`src/rtl/vend_credit_fsm.sv`:
```
// Vending credit controller: latches a product price, accumulates 5/10 coins,
// dispenses with change, and refunds on cancel or inactivity timeout.
module vend_credit_fsm #(
    parameter int TIMEOUT = 255
) (
    input  logic       clk,
    input  logic       rst_n,
    input  logic [1:0] sel,
    input  logic       coin5,
    input  logic       coin10,
    input  logic       cancel,
    output logic       z_10,
    output logic       z_15,
    output logic       z_20,
    output logic       c1_10,
    output logic       c1_15,
    output logic       c1_20,
    output logic       c2_10,
    output logic       c2_15,
    output logic       c2_20,
    output logic       busy
);

    // state    | meaning
    // IDLE     | waiting for a product select
    // COLLECT  | accumulating coins, timeout counter running
    // DISPENSE | one cycle: product plus change in credit_q
    // REFUND   | one cycle: return everything held in credit_q
    typedef enum logic [1:0] {
        S_IDLE,
        S_COLLECT,
        S_DISPENSE,
        S_REFUND
    } state_t;

    localparam int TW = (TIMEOUT > 1) ? $clog2(TIMEOUT) : 1;
    localparam logic [TW-1:0] TMO_LAST = TW'(TIMEOUT - 1);

    state_t        state_q, state_d;
    logic [1:0]    price_q, price_d;
    logic [1:0]    credit_q, credit_d;
    logic [TW-1:0] tmo_q, tmo_d;
    logic [2:0]    z_q, z_d;
    logic [2:0]    c1_q, c1_d;
    logic [2:0]    c2_q, c2_d;

    logic [2:0]    add;
    logic [2:0]    sum;
    logic [2:0]    price_u;
    logic [2:0]    grp;

    always_ff @(posedge clk or negedge rst_n) begin
        if (!rst_n) begin
            state_q  <= S_IDLE;
            price_q  <= 2'b00;
            credit_q <= 2'b00;
            tmo_q    <= '0;
            z_q      <= 3'b000;
            c1_q     <= 3'b000;
            c2_q     <= 3'b000;
        end else begin
            state_q  <= state_d;
            price_q  <= price_d;
            credit_q <= credit_d;
            tmo_q    <= tmo_d;
            z_q      <= z_d;
            c1_q     <= c1_d;
            c2_q     <= c2_d;
        end
    end

    // Credit and price are in units of 5; after payment credit_q holds the change.
    always_comb begin
        state_d  = state_q;
        price_d  = price_q;
        credit_d = credit_q;
        tmo_d    = tmo_q;
        z_d      = 3'b000;
        c1_d     = 3'b000;
        c2_d     = 3'b000;
        add      = {1'b0, coin10, coin5};
        sum      = {1'b0, credit_q} + add;
        price_u  = {1'b0, price_q} + 3'd1;
        case (price_q)
            2'b01:   grp = 3'b001;
            2'b10:   grp = 3'b010;
            2'b11:   grp = 3'b100;
            default: grp = 3'b000;
        endcase

        case (state_q)
            S_IDLE: begin
                if (sel != 2'b00) begin
                    price_d  = sel;
                    credit_d = 2'b00;
                    tmo_d    = '0;
                    state_d  = S_COLLECT;
                end
            end
            S_COLLECT: begin
                if (cancel) begin
                    state_d = S_REFUND;
                end else if (coin5 || coin10) begin
                    tmo_d = '0;
                    if (sum >= price_u) begin
                        credit_d = 2'(sum - price_u);
                        state_d  = S_DISPENSE;
                    end else begin
                        credit_d = sum[1:0];
                    end
                end else if (tmo_q == TMO_LAST) begin
                    state_d = S_REFUND;
                end else begin
                    tmo_d = tmo_q + 1'b1;
                end
            end
            S_DISPENSE, S_REFUND: begin
                if (state_q == S_DISPENSE) z_d = grp;
                c1_d    = credit_q[0] ? grp : 3'b000;
                c2_d    = credit_q[1] ? grp : 3'b000;
                state_d = S_IDLE;
            end
            default: state_d = S_IDLE;
        endcase
    end

    assign {z_20, z_15, z_10}    = z_q;
    assign {c1_20, c1_15, c1_10} = c1_q;
    assign {c2_20, c2_15, c2_10} = c2_q;
    assign busy = (state_q != S_IDLE);

endmodule

```
`config.mk`:
```
export PLATFORM = asap7
export DESIGN_NAME = vend_credit_fsm
export DESIGN_NICKNAME = d
export VERILOG_FILES = /design/src/rtl/vend_credit_fsm.sv
export SDC_FILE = /design/constraint.sdc
export NUM_CORES = 1
export LEC_CHECK = 0
export ABC_CLOCK_PERIOD_IN_PS = 580
export BUFFER_PORTS_ARGS = -buffer_cell BUFx2_ASAP7_75t_R
export CELL_PAD_IN_SITES_DETAIL_PLACEMENT = 0
export CELL_PAD_IN_SITES_GLOBAL_PLACEMENT = 1
export CORE_MARGIN = 1
export CORE_UTILIZATION = 30
export CORNER = TC
export DETAILED_ROUTE_END_ITERATION = 8
export PLACE_DENSITY = 0.57
export SKIP_LAST_GASP = 1
export SLEW_MARGIN = 10
export SYNTH_ARGS = -nofsm -noshare
export SYNTH_HDL_FRONTEND = slang
export SYNTH_SLANG_ARGS = --single-unit
```
`constraint.sdc`:
```
# times in ps, capacitances in fF
create_clock -name clk -period 580 [get_ports clk]
set_input_delay 116 -clock clk [delete_from_list [all_inputs] [get_ports clk]]
set_output_delay 116 -clock clk [all_outputs]
set_load 2 [all_outputs]
```
# Yosys cells after proc, flatten, opt, wreduce, memory -nomap -nowiden
# Cells that the tools add are included.
# Widths: inputs -> output; s select.
# op_classes
n_lt_le_gt_ge	1
mux	23
eq_ne	13
n_reduce_logical	10
add_sub_neg	4
# ops
cell	n
$mux 8	4
$mux 2	9
$mux 3	6
$pmux 8 s2	1
$pmux 3 s3	1
$add 8x1->8 const B	1
$eq 2x2->1 const B	4
$eq 8x8->1 const B	1
$ne 4x4->1 const B	2
$reduce_and 4->1	2
$ne 2x2->1 const B	3
$pmux 2 s3	1
$reduce_bool 2->1	3
$eq 2x1->1 const B	2
$pmux 2 s2	1
$add 2x1->3 const B	1
$add 2x2->3	1
$ge 3x3->1	1
$ne 3x3->1 const B	1
$reduce_and 3->1	1
$logic_not 2->1	1
$reduce_and 2->1	1
$reduce_or 2->1	1
$sub 2x2->2	1
$logic_or 1x1->1	1
# totals
wordCells	58
input_bits	7
output_inout_bits	10
ff_bits	23

# Longest topological paths before layout
# Gate-level depths: netlist (run 1).
# logic_depth
ltp_word	6
mapped_depth	8
mapped_depth_nobuf	8

# Worst setup path after synthesis (run 1)
# OpenSTA, ideal clock, no wires.
# synth_timing
path_type	input-to-reg
start	input port coin5
end	register credit_q[0]
setup_time_ps	27.8
cell_stages	7
setup_slack_ps	166.3
arrival_time_ps	386.0
n_path_buf	0
t_required_ps	552.2
cell_sequence	NAND2x1 > FAx1 > OR3x1 > OA211x2 > XNOR2x1 > OR5x1 > OAI21x1
# synth_via
elab_chain_cells	6
word_cells_on_any_way	10
cone_classes	add/sub: 2; order compare: 1; eq/ne: 1; mux: 4; reduce/logical: 2
# synth_rtl
item	line_no	text
start, declared	9	input logic coin5,
$add 2x2->3	82	sum = {1'b0, credit_q} + add;
$ge 3x3->1 or $sub 2x2->2 (tied branches)	105, 106	
$mux 2	105	if (sum >= price_u) begin
$mux 2	103	end else if (coin5 || coin10) begin
$mux 2	101	if (cancel) begin
$pmux 2 s2	91	case (state_q)
end signal, assigned	64	credit_q <= credit_d;
end, declared	41	logic [1:0] credit_q, credit_d;
# Several ways; a longest one is shown, not always the timed one. The select of a mux whose other input is x is not followed.
# A chain may end at the register's enable or synchronous reset.

# Worst setup path after layout (run 1)
# layout_timing
start	register credit_q[0]
end	register credit_q[0]
# layout_via
elab_chain_cells	6
word_cells_on_any_way	7
cone_classes	add/sub: 2; order compare: 1; mux: 4
# layout_rtl
item	line_no
$add 2x2->3 (*)	82
$ge 3x3->1 or $sub 2x2->2 (tied branches)	105, 106
$mux 2 (*)	105
$mux 2 (*)	103
$mux 2 (*)	101
$pmux 2 s2 (*)	91
# Every way passes the cells marked *; elsewhere a longest branch is shown, timed or not. The select of a mux whose other input is x is not followed.

==> results of run 1 <==
-- synth_stat cells --
cell / instances / area (sq um)
INVx1: 29 / 1.27
DFFASRHQNx1: 23 / 8.72
AND3x1: 12 / 1.05
NOR2x1: 8 / 0.700
AND2x2: 7 / 0.612
AO21x1: 5 / 0.437
OA211x2: 5 / 0.583
OR3x1: 5 / 0.437
OA21x2: 4 / 0.408
OR4x1: 4 / 0.408
AOI21x1: 3 / 0.350
BUFx2: 3 / 0.219
OAI21x1: 3 / 0.350
XNOR2x1: 3 / 0.525
AND4x1: 2 / 0.204
BUFx6f: 2 / 0.292
NAND2x1: 2 / 0.175
AND5x1: 1 / 0.117
AO32x1: 1 / 0.117
AOI221x1: 1 / 0.204
AOI22x1: 1 / 0.146
BUFx3: 1 / 0.0875
FAx1: 1 / 0.204
NAND3x1: 1 / 0.160
NOR3x1: 1 / 0.160
OAI22x1: 1 / 0.146
OR2x2: 1 / 0.0875
OR4x2: 1 / 0.117
OR5x1: 1 / 0.117
TIEHIx1: 1 / 0.0437
XNOR2x2: 1 / 0.160
-- sequential cells by signal, indices dropped and copies added (netlist names) --
signal	count
z_q	3
c2_q	3
tmo_q	8
price_q	2
state_q	2
c1_q	3
credit_q	2
-- logic make-up (layout without fill, tap and decap cells) --
logic type	after synthesis	after routing
xor gates and xnor gates	4	4
other	1	23
DFF	23	23
buffers and inverters	35	49
and+or+nand+nor	46	46
AOI/OAI and AO/OA	24	24
adders and majority gates	1	1
-- metal layers --
layer | vias to the layer above | part of all wire (%) | track usage (%)
M6 | 0 | 0 | 0
M3 | 48 | 46 | 8.19
M1 | 480 | - | -
M4 | 9 | 7.5 | 1.57
M7 | - | 0 | 0
M2 | 662 | 43 | 9.66
M5 | 0 | 2.2 | 1.46
-- through the flow --
| stage | hold WS [ps] | utilization (%) |
|---|---|---|
| final | 59.0 | 37.5 |
| after global routing | 61.3 | 37.5 |
| after CTS | 59.4 | 37.5 |
| after detailed placement | 61.1 | 36.8 |
| after global placement | 59.7 | 36.8 |
| after floorplan | 57.3 | - |
-- power by group through the flow --
stage                Clock, W  Combinational [W]  Sequential, W
global route        0.0000294          0.0000793      0.0000673
detailed placement          0          0.0000748      0.0000672
CTS                 0.0000282          0.0000750      0.0000657
floorplan                   0          0.0000781      0.0000551
finish              0.0000272          0.0000746      0.0000661
global placement            0          0.0000745      0.0000667
-- how the worst max path moves through the flow --
stage | start | to | slack [ps]
finish | credit_q[0]$_DFFE_PN0P_ | credit_q[0]$_DFFE_PN0P_ | 148
global route | credit_q[0]$_DFFE_PN0P_ | credit_q[0]$_DFFE_PN0P_ | 130
global placement | coin5 | credit_q[0]$_DFFE_PN0P_ | 121
floorplan | coin5 | credit_q[0]$_DFFE_PN0P_ | 166
detailed placement | coin5 | credit_q[0]$_DFFE_PN0P_ | 112
CTS | credit_q[0]$_DFFE_PN0P_ | credit_q[0]$_DFFE_PN0P_ | 152
-- worst max-delay path: stages (launching register included) --
cell         delay (ps)
DFFASRHQNx1          89
INVx1                23
NAND2x1              22
FAx1                109
OR3x1                47
OA211x2              38
XNOR2x1              25
OR5x1                52
OAI21x1              10
-- cells in the final DEF (no fill, tap or decap), drive strengths merged --
| cell | count |
|---|---|
| INV | 29 |
| DFFASRHQN | 23 |
| TIEHI | 23 |
| BUF | 20 |
| AND3 | 12 |
| NOR2 | 8 |
| AND2 | 7 |
| AO21 | 5 |
| OR3 | 5 |
| OA211 | 5 |
| OR4 | 5 |
| OA21 | 4 |
| XNOR2 | 4 |
| OAI21 | 3 |
| AOI21 | 3 |
| AND4 | 2 |
| NAND2 | 2 |
| AOI221 | 1 |
| NAND3 | 1 |
| OAI22 | 1 |
| OR5 | 1 |
| AO32 | 1 |
| OR2 | 1 |
| NOR3 | 1 |
| AND5 | 1 |
| AOI22 | 1 |
| FA | 1 |
-- final cells by class --
cell class / count / area [sq um]
multi-input cells: 75 / 7.98
tie cells: 23 / 1.01
well taps: 56 / 1.63
clock buffers: 4 / 0.423
flip-flops and latches: 23 / 8.72
inverters: 29 / 1.27
fillers: 316 / 37.0
repair buffers: 16 / 1.17
==> summary.md, run 1 <==
| Metric | Value |
|---|---|
| Outcome | complete, no violations |
| Final period utilization | between 70% and 80% |
| Internal power | 0.0000927 W |
| Reg-to-reg startpoint | credit_q[0]$_DFFE_PN0P_ |
| Antenna Nets Post-Route | 0 |
| WP data required | 615 ps |
| Post-synthesis adder-cell area fraction | around 1.1% |
| Largest net degree at the start of global routing | 24 |
| Switching Fraction | 44.8% |
| Routed WL per cell | between 1 and 1.5 um |
| Largest family of logic cells by synthesized area | simple AND/OR/NAND/NOR gates |
| Post_cts resized | 0 |
| Post-Syn Area | between 15 and 20 sq um |
| Crit. End Element | register |
| Peak supply drop | 1.67 mV |
| First-pass GRT wire length | around 550 um |
| Hold Buf Count CTS | 0 |
| I/O Pins | 17 |
| Routed via count | ~1200 |
| Arrival @ worst endpoint | between 400 and 500 ps |
| Worst slack, placed | between 100 and 150 ps |
| Clk sink count | 23 |
| Clock network fraction of total power | roughly 16% |
| Syn-to-layout area delta | 19.3% |
| Layout cell share with drive strength beyond 1 | between 20% and 30% |
| Antenna Cells | 0 |
| Worst Hold End | tmo_q[0]$_DFFE_PN0P_ |
| Post-Route WL | between 300 and 400 um |
| Fmax | 2.32 GHz |
| Hold path start | tmo_q[0]$_DFFE_PN0P_ |
| Htree depth | 1 |
| Flop pwr share | 39.4% |
| CP Max Fanout | 6 |
| Final HPWL from detailed placement | about 240 um |
| Crit path kind | reg2reg |
| GPL Wtd Cong | about 0.54 |
| Initial DRC Count | 31 |
| Final setup violation count | 0 |
| Post-synthesis sequential area ratio | 46.9% |
| Tmin final | between 400 and 500 ps |
| IO Port Bufs | 16 |
| Setup TNS | 0 ps |
| Worst Setup Start Kind | register |
| Hold Vio Cnt, Final | 0 |
| DP Area | 21.8 sq um |
| Min-Delay Path Class | reg2reg |
| Slew headroom | between 50% and 60% |
| Comb pwr share | about 45% |
| Compound-Gate Fraction of Synth Area | ~15% |
| DR pass1 iterations | 3 |
| Unrepaired setup endpoints after global routing | no |
| CTS tree | done |
| Residual DRC | 0 |
| GR Overflow Total | 0 |
| Cell Pwr Density | around 7600 nW/um^2 |
| Synth cell types | 31 |
| Syn Inst Count | roughly 130 |
| DRT M2 WL | roughly 140 um |
| Total power | about 0.00017 W |
| Leakage | between 10 and 15 nW |
| YS warnings | 1 |
| Syn Area/Cell | approximately 0.14 sq um |
| Starting Density | between 30% and 40% |
| Die H | a little under 10 um |
| Routed wl M4 | 24 um |
| Clk slew on worst S/H paths | approximately 40 ps |
| Reg-to-Reg End | credit_q[0]$_DFFE_PN0P_ |
| Die width | 9.87 um |
| R2R depth | 8 |
| CTS Root Cell | BUFx2 |
| Non-Filler Instances | around 230 |
| Worst Max-Slew Pin Slew | roughly 130 ps |
| Setup ws final | 148 ps |
| Die area | 97.5 sq um |
| Rows | 28 |
| Vias per Instance | ~5.3 |
| Post-CTS setup buffers | 0 |
| Reg-to-reg slack, setup | ~150 ps |
| Maxcap violations | 0 |
| Placed insts | around 220 |
| Vias in the first global route | around 1200 |
| Sw power | 0.0000751 W |
| Hold path depth | 1 |
| M3 WL | 148 um |
| Gr usage total | 4.27% |
| Simple logic cell fraction of the synthesized area | between 20% and 30% |
| Final Instance Area | around 22 sq um |
| Final #Nets | 179 |
| FF+latch count, synth | 23 |
| CTS Buffer Depth | 2 |
| Slew Limit Fails | 0 |
| Clk_skew | 5.05 ps |
| Worst skew pair latency | just under 50 ps |
| Xor and xnor area share after synthesis | around 3.7% |
| CTS buffer count | 3 |
| Core area | ~59 sq um |
Note: power is estimated with default switching activity, not from simulation.
==> run 2: changes to the inputs <==
--- a/config.mk
+++ b/config.mk
@@ -5,7 +5,8 @@
 export SDC_FILE = /design/constraint.sdc
 export NUM_CORES = 1
 export LEC_CHECK = 0
-export ABC_CLOCK_PERIOD_IN_PS = 580
+export ABC_AREA = 1
+export ABC_CLOCK_PERIOD_IN_PS = 404
 export BUFFER_PORTS_ARGS = -buffer_cell BUFx2_ASAP7_75t_R
 export CELL_PAD_IN_SITES_DETAIL_PLACEMENT = 0
 export CELL_PAD_IN_SITES_GLOBAL_PLACEMENT = 1
==> constraint.sdc (replaced) <==
# times in ps, capacitances in fF
create_clock -name clk -period 404 [get_ports clk]
set_input_delay 80.8 -clock clk [delete_from_list [all_inputs] [get_ports clk]]
set_output_delay 80.8 -clock clk [all_outputs]
set_load 2 [all_outputs]
==> run 2 against run 1 <==
Net effect: clock power up 45%; critical path type unchanged; global-route usage up 0.16 points; via count up 21%; count of clock-buffer cells in the layout unchanged; core utilization down 0.53 points; sequential power up 38%; combinational power rose to 2.7 times the previous value; total power up 97%; maximum frequency up 28%; worst hold slack worse by 23 ps; cell area up 19%; synthesized cell count up 24%.
==> summary.md, run 2 <==
| Metric | Value |
|---|---|
| Post_cts resized | 0 (unchanged) |
| Worst skew pair latency | 51 ps (about the same) |
| Gr usage total | 4.43% (+0.16 points) |
| CP Depth | 9 (+1) |
| Reg-to-reg startpoint | credit_q[0]$_DFFE_PN0P_ |
| Peak supply drop | 2.71 mV (+63%) |
| Final setup violation count | 0 (unchanged) |
| CP max-delay cell | DFFASRHQNx1 |
| Crit path kind | reg2reg |
| R2R depth | 9 (+1) |
| GR Util M2 | 9.54% (-0.12 points) |
| Hold Vio Cnt, Final | 0 (unchanged) |
| Unrepaired setup endpoints after global routing | no |
| Commonest non-fill, non-tap cell in the layout | INVx1 |
| CP Max Fanout | 5 (-1) |
| Layout cell share with drive strength beyond 1 | 23.8% (+0.85 points) |
| Yosys top cell by area | DFFASRHQNx1 |
| GR Util M4 | 1.31% (-0.26 points) |
| Die width | 10.6 um (+7.4%) |
| Min-Delay Path Class | in2async |
| Hold Buf Count CTS | 0 (unchanged) |
| Initial DRC Count | 7 (-77%) |
| Worst hold slack | 36.5 ps (-22.5 ps) |
| GR Overflow Total | 0 (unchanged) |
| Core area | 71.4 sq um (+21%) |
| Starting Density | 31.1% (-0.33 points) |
| Synth cell types | 28 (-9.7%) |
| Slew Limit Fails | 0 (unchanged) |
| CTS Buffer Depth | 2 (unchanged) |
| Final Util | 37.0% (-0.53 points) |
| GPL Wtd Cong | 0.527 (-1.8%) |
| Die H | 10.6 um (+7.4%) |
| Final #Nets | 215 (+20%) |
| Final HPWL from detailed placement | 308 um (+28%) |
| Largest net degree at the start of global routing | 24 (unchanged) |
| Worst Max-Slew Pin Slew | 107 ps (-24.1 ps) |
| Die area | 112 sq um (+15%) |
| Largest Register | tmo_q |
| Largest register FFs | 8 (unchanged) |
| Worst Setup Start Kind | register |
| Fmax | 2.95 GHz (+28%) |
| CTS Root Cell | BUFx2 |
| Syn Area/Cell | 0.134 sq um (-3.7%) |
| Area share of the largest cell type after synthesis | 39.3% (-7.6 points) |
| M3 WL | 197 um (+33%) |
| DR pass1 iterations | 3 (unchanged) |
| Arrival @ worst endpoint | 375 ps (-92 ps) |
| Post-synthesis sequential area ratio | 39.3% (-7.6 points) |
| Grt M3 use | 9.49% (+1.3 points) |
| Largest stage delay on the critical path | 76 ps (-33 ps) |
| WP buf/inv | 2 (+1) |
| Post-CTS setup buffers | 0 (unchanged) |
| Leading cell types by count after synthesis | INVx1, DFFASRHQNx1, NAND2x1, OAI21x1, NOR2x1 |
| CTS tree | done |
| Asr flop ratio synth | 100% (unchanged) |
| I/O Pins | 17 (unchanged) |
| Vias in the first global route | 1485 (+25%) |
| Top_reg_cell synth | DFFASRHQNx1 |
| Maxcap violations | 0 (unchanged) |
| Antenna Cells | 0 (unchanged) |
| Most frequent cells in the layout | INVx1, NAND2x1, DFFASRHQNx1, TIEHIx1 |
| Leakage | 16.9 nW (+24%) |
| CTS buffer count | 3 (unchanged) |
| Antenna Nets Post-Route | 0 (unchanged) |
| Reg-to-reg slack, setup | 65 ps (-83 ps) |
| Tmin final | 339 ps (-93.2 ps) |
| Post-Syn Area | 22.2 sq um (+19%) |
| CP cell instances | INVx1 > NAND2x1 > FAx1 > INVx1 > NAND2x1 > AOI21x1 > OAI21x1 > AOI21x1 > AND2x2 |
| Kind of cell adding the most delay to the critical path | flip-flops |
| Clk_skew | 6.46 ps (+1.41 ps) |
| Slew headroom | 66.5% (+7.5 points) |
| Syn-to-layout area delta | 18.8% |
| Post-Route WL | 374 um (+17%) |
| Setup TNS | 0 ps (unchanged) |
| Syn Inst Count | 166 (+24%) |
| WP data required | 441 ps (-174 ps) |
| Final period utilization | 83.8% (+9.4 points) |
| Clk sink count | 23 (unchanged) |
| Outcome | complete, no violations |
| YS warnings | 1 (unchanged) |
| Crit. End Element | register |
| Htree depth | 1 (unchanged) |
| Routed WL per cell | 1.40 um (-1.4%) |
| Most frequent cell after synthesis | INVx1 |
| Top post-synthesis cells by area | DFFASRHQNx1, OAI21x1, NAND2x1 |
| Reg-to-Reg End | state_q[1]$_DFFE_PN0P_ |
| Routed via count | 1455 (+21%) |
| First-pass GRT wire length | 647 um (+19%) |
| FF+latch count, synth | 23 (unchanged) |
| Gr busiest metal | M2 |
| Rows | 31 (+11%) |
| IO Port Bufs | 16 (unchanged) |
| Vias per Instance | 5.43 (+2.3%) |
| DRT M2 WL | 145 um (+4.3%) |
| Residual DRC | 0 (unchanged) |
| Cell Pwr Density | 12500 nW/um^2 (+66%) |
| Clk slew on worst S/H paths | 44 ps (+3 ps) |
| Routed wl M4 | 25 um (+4.2%) |
run 2: changes by cell type after synthesis, moves of 5 or more:
cell	before	now
AND3x1	12	5
AND4x1	2	8
AOI21x1	3	9
NAND2x1	2	23
NOR2x1	8	13
OA211x2	5	0
OAI21x1	3	19
XOR2x2	0	8
run 2: power by group:
| part | internal (W) | total (W) | switching, W |
|---|---|---|---|
| Sequential | 0.0000658 | 0.0000911 | 0.0000253 |
| Clock | 0.0000181 | 0.0000394 | 0.0000213 |
| Combinational | 0.0000795 | 0.000200 | 0.000121 |
| Total | 0.000163 | 0.000331 | 0.000167 |
run 2: how the worst max path moves through the flow:
stage	startpoint	to	slack (ps)
final	credit_q[0]$_DFFE_PN0P_	state_q[1]$_DFFE_PN0P_	65
after global routing	credit_q[0]$_DFFE_PN0P_	state_q[1]$_DFFE_PN0P_	48
after CTS	credit_q[0]$_DFFE_PN0P_	state_q[1]$_DFFE_PN0P_	66
after detailed placement	coin5	credit_q[1]$_DFFE_PN0P_	71
after global placement	coin5	credit_q[1]$_DFFE_PN0P_	75
after floorplan	credit_q[0]$_DFFE_PN0P_	credit_q[1]$_DFFE_PN0P_	31
run 2: routing by layer:
metal / up-vias / part of all wire (%)
M5: 0 / 1.3
M6: 0 / 0
M1: 576 / -
M4: 7 / 6.7
M3: 55 / 53
M2: 817 / 39
M7: - / 0
run 2: kinds of logic after synthesis:
| logic type | count (synthesis) | share of synthesized area, % |
|---|---|---|
| other | 1 | 0.197 |
| and+or+nand+nor | 64 | 27.8 |
| DFF | 23 | 39.3 |
| adders and majority gates | 1 | 0.919 |
| AOI/OAI and AO/OA | 33 | 16.9 |
| buffers and inverters | 35 | 8.40 |
| xor gates and xnor gates | 9 | 6.50 |
run 2: cell type report:
type,count,area [sq um]
clock buffer,4,0.423
fill,363,45.0
inverter,32,1.60
multi-input combinational,107,11.6
sequential,23,8.72
tap,62,1.81
tie,23,1.01
timing repair buffer,17,1.25
run 2: per-stage QoR:
step / instances / setup slack [ps] / instance area, sq um / power (W)
floorplan: 188 / 31.0 / 23.2 / 0.000271
global placement: 264 / 75.0 / 26.0 / 0.000292
detailed placement: 264 / 70.9 / 26.0 / 0.000294
CTS: 268 / 66.5 / 26.4 / 0.000333
global route: 268 / 48.1 / 26.4 / 0.000346
finish: 268 / 65.4 / 26.4 / 0.000331
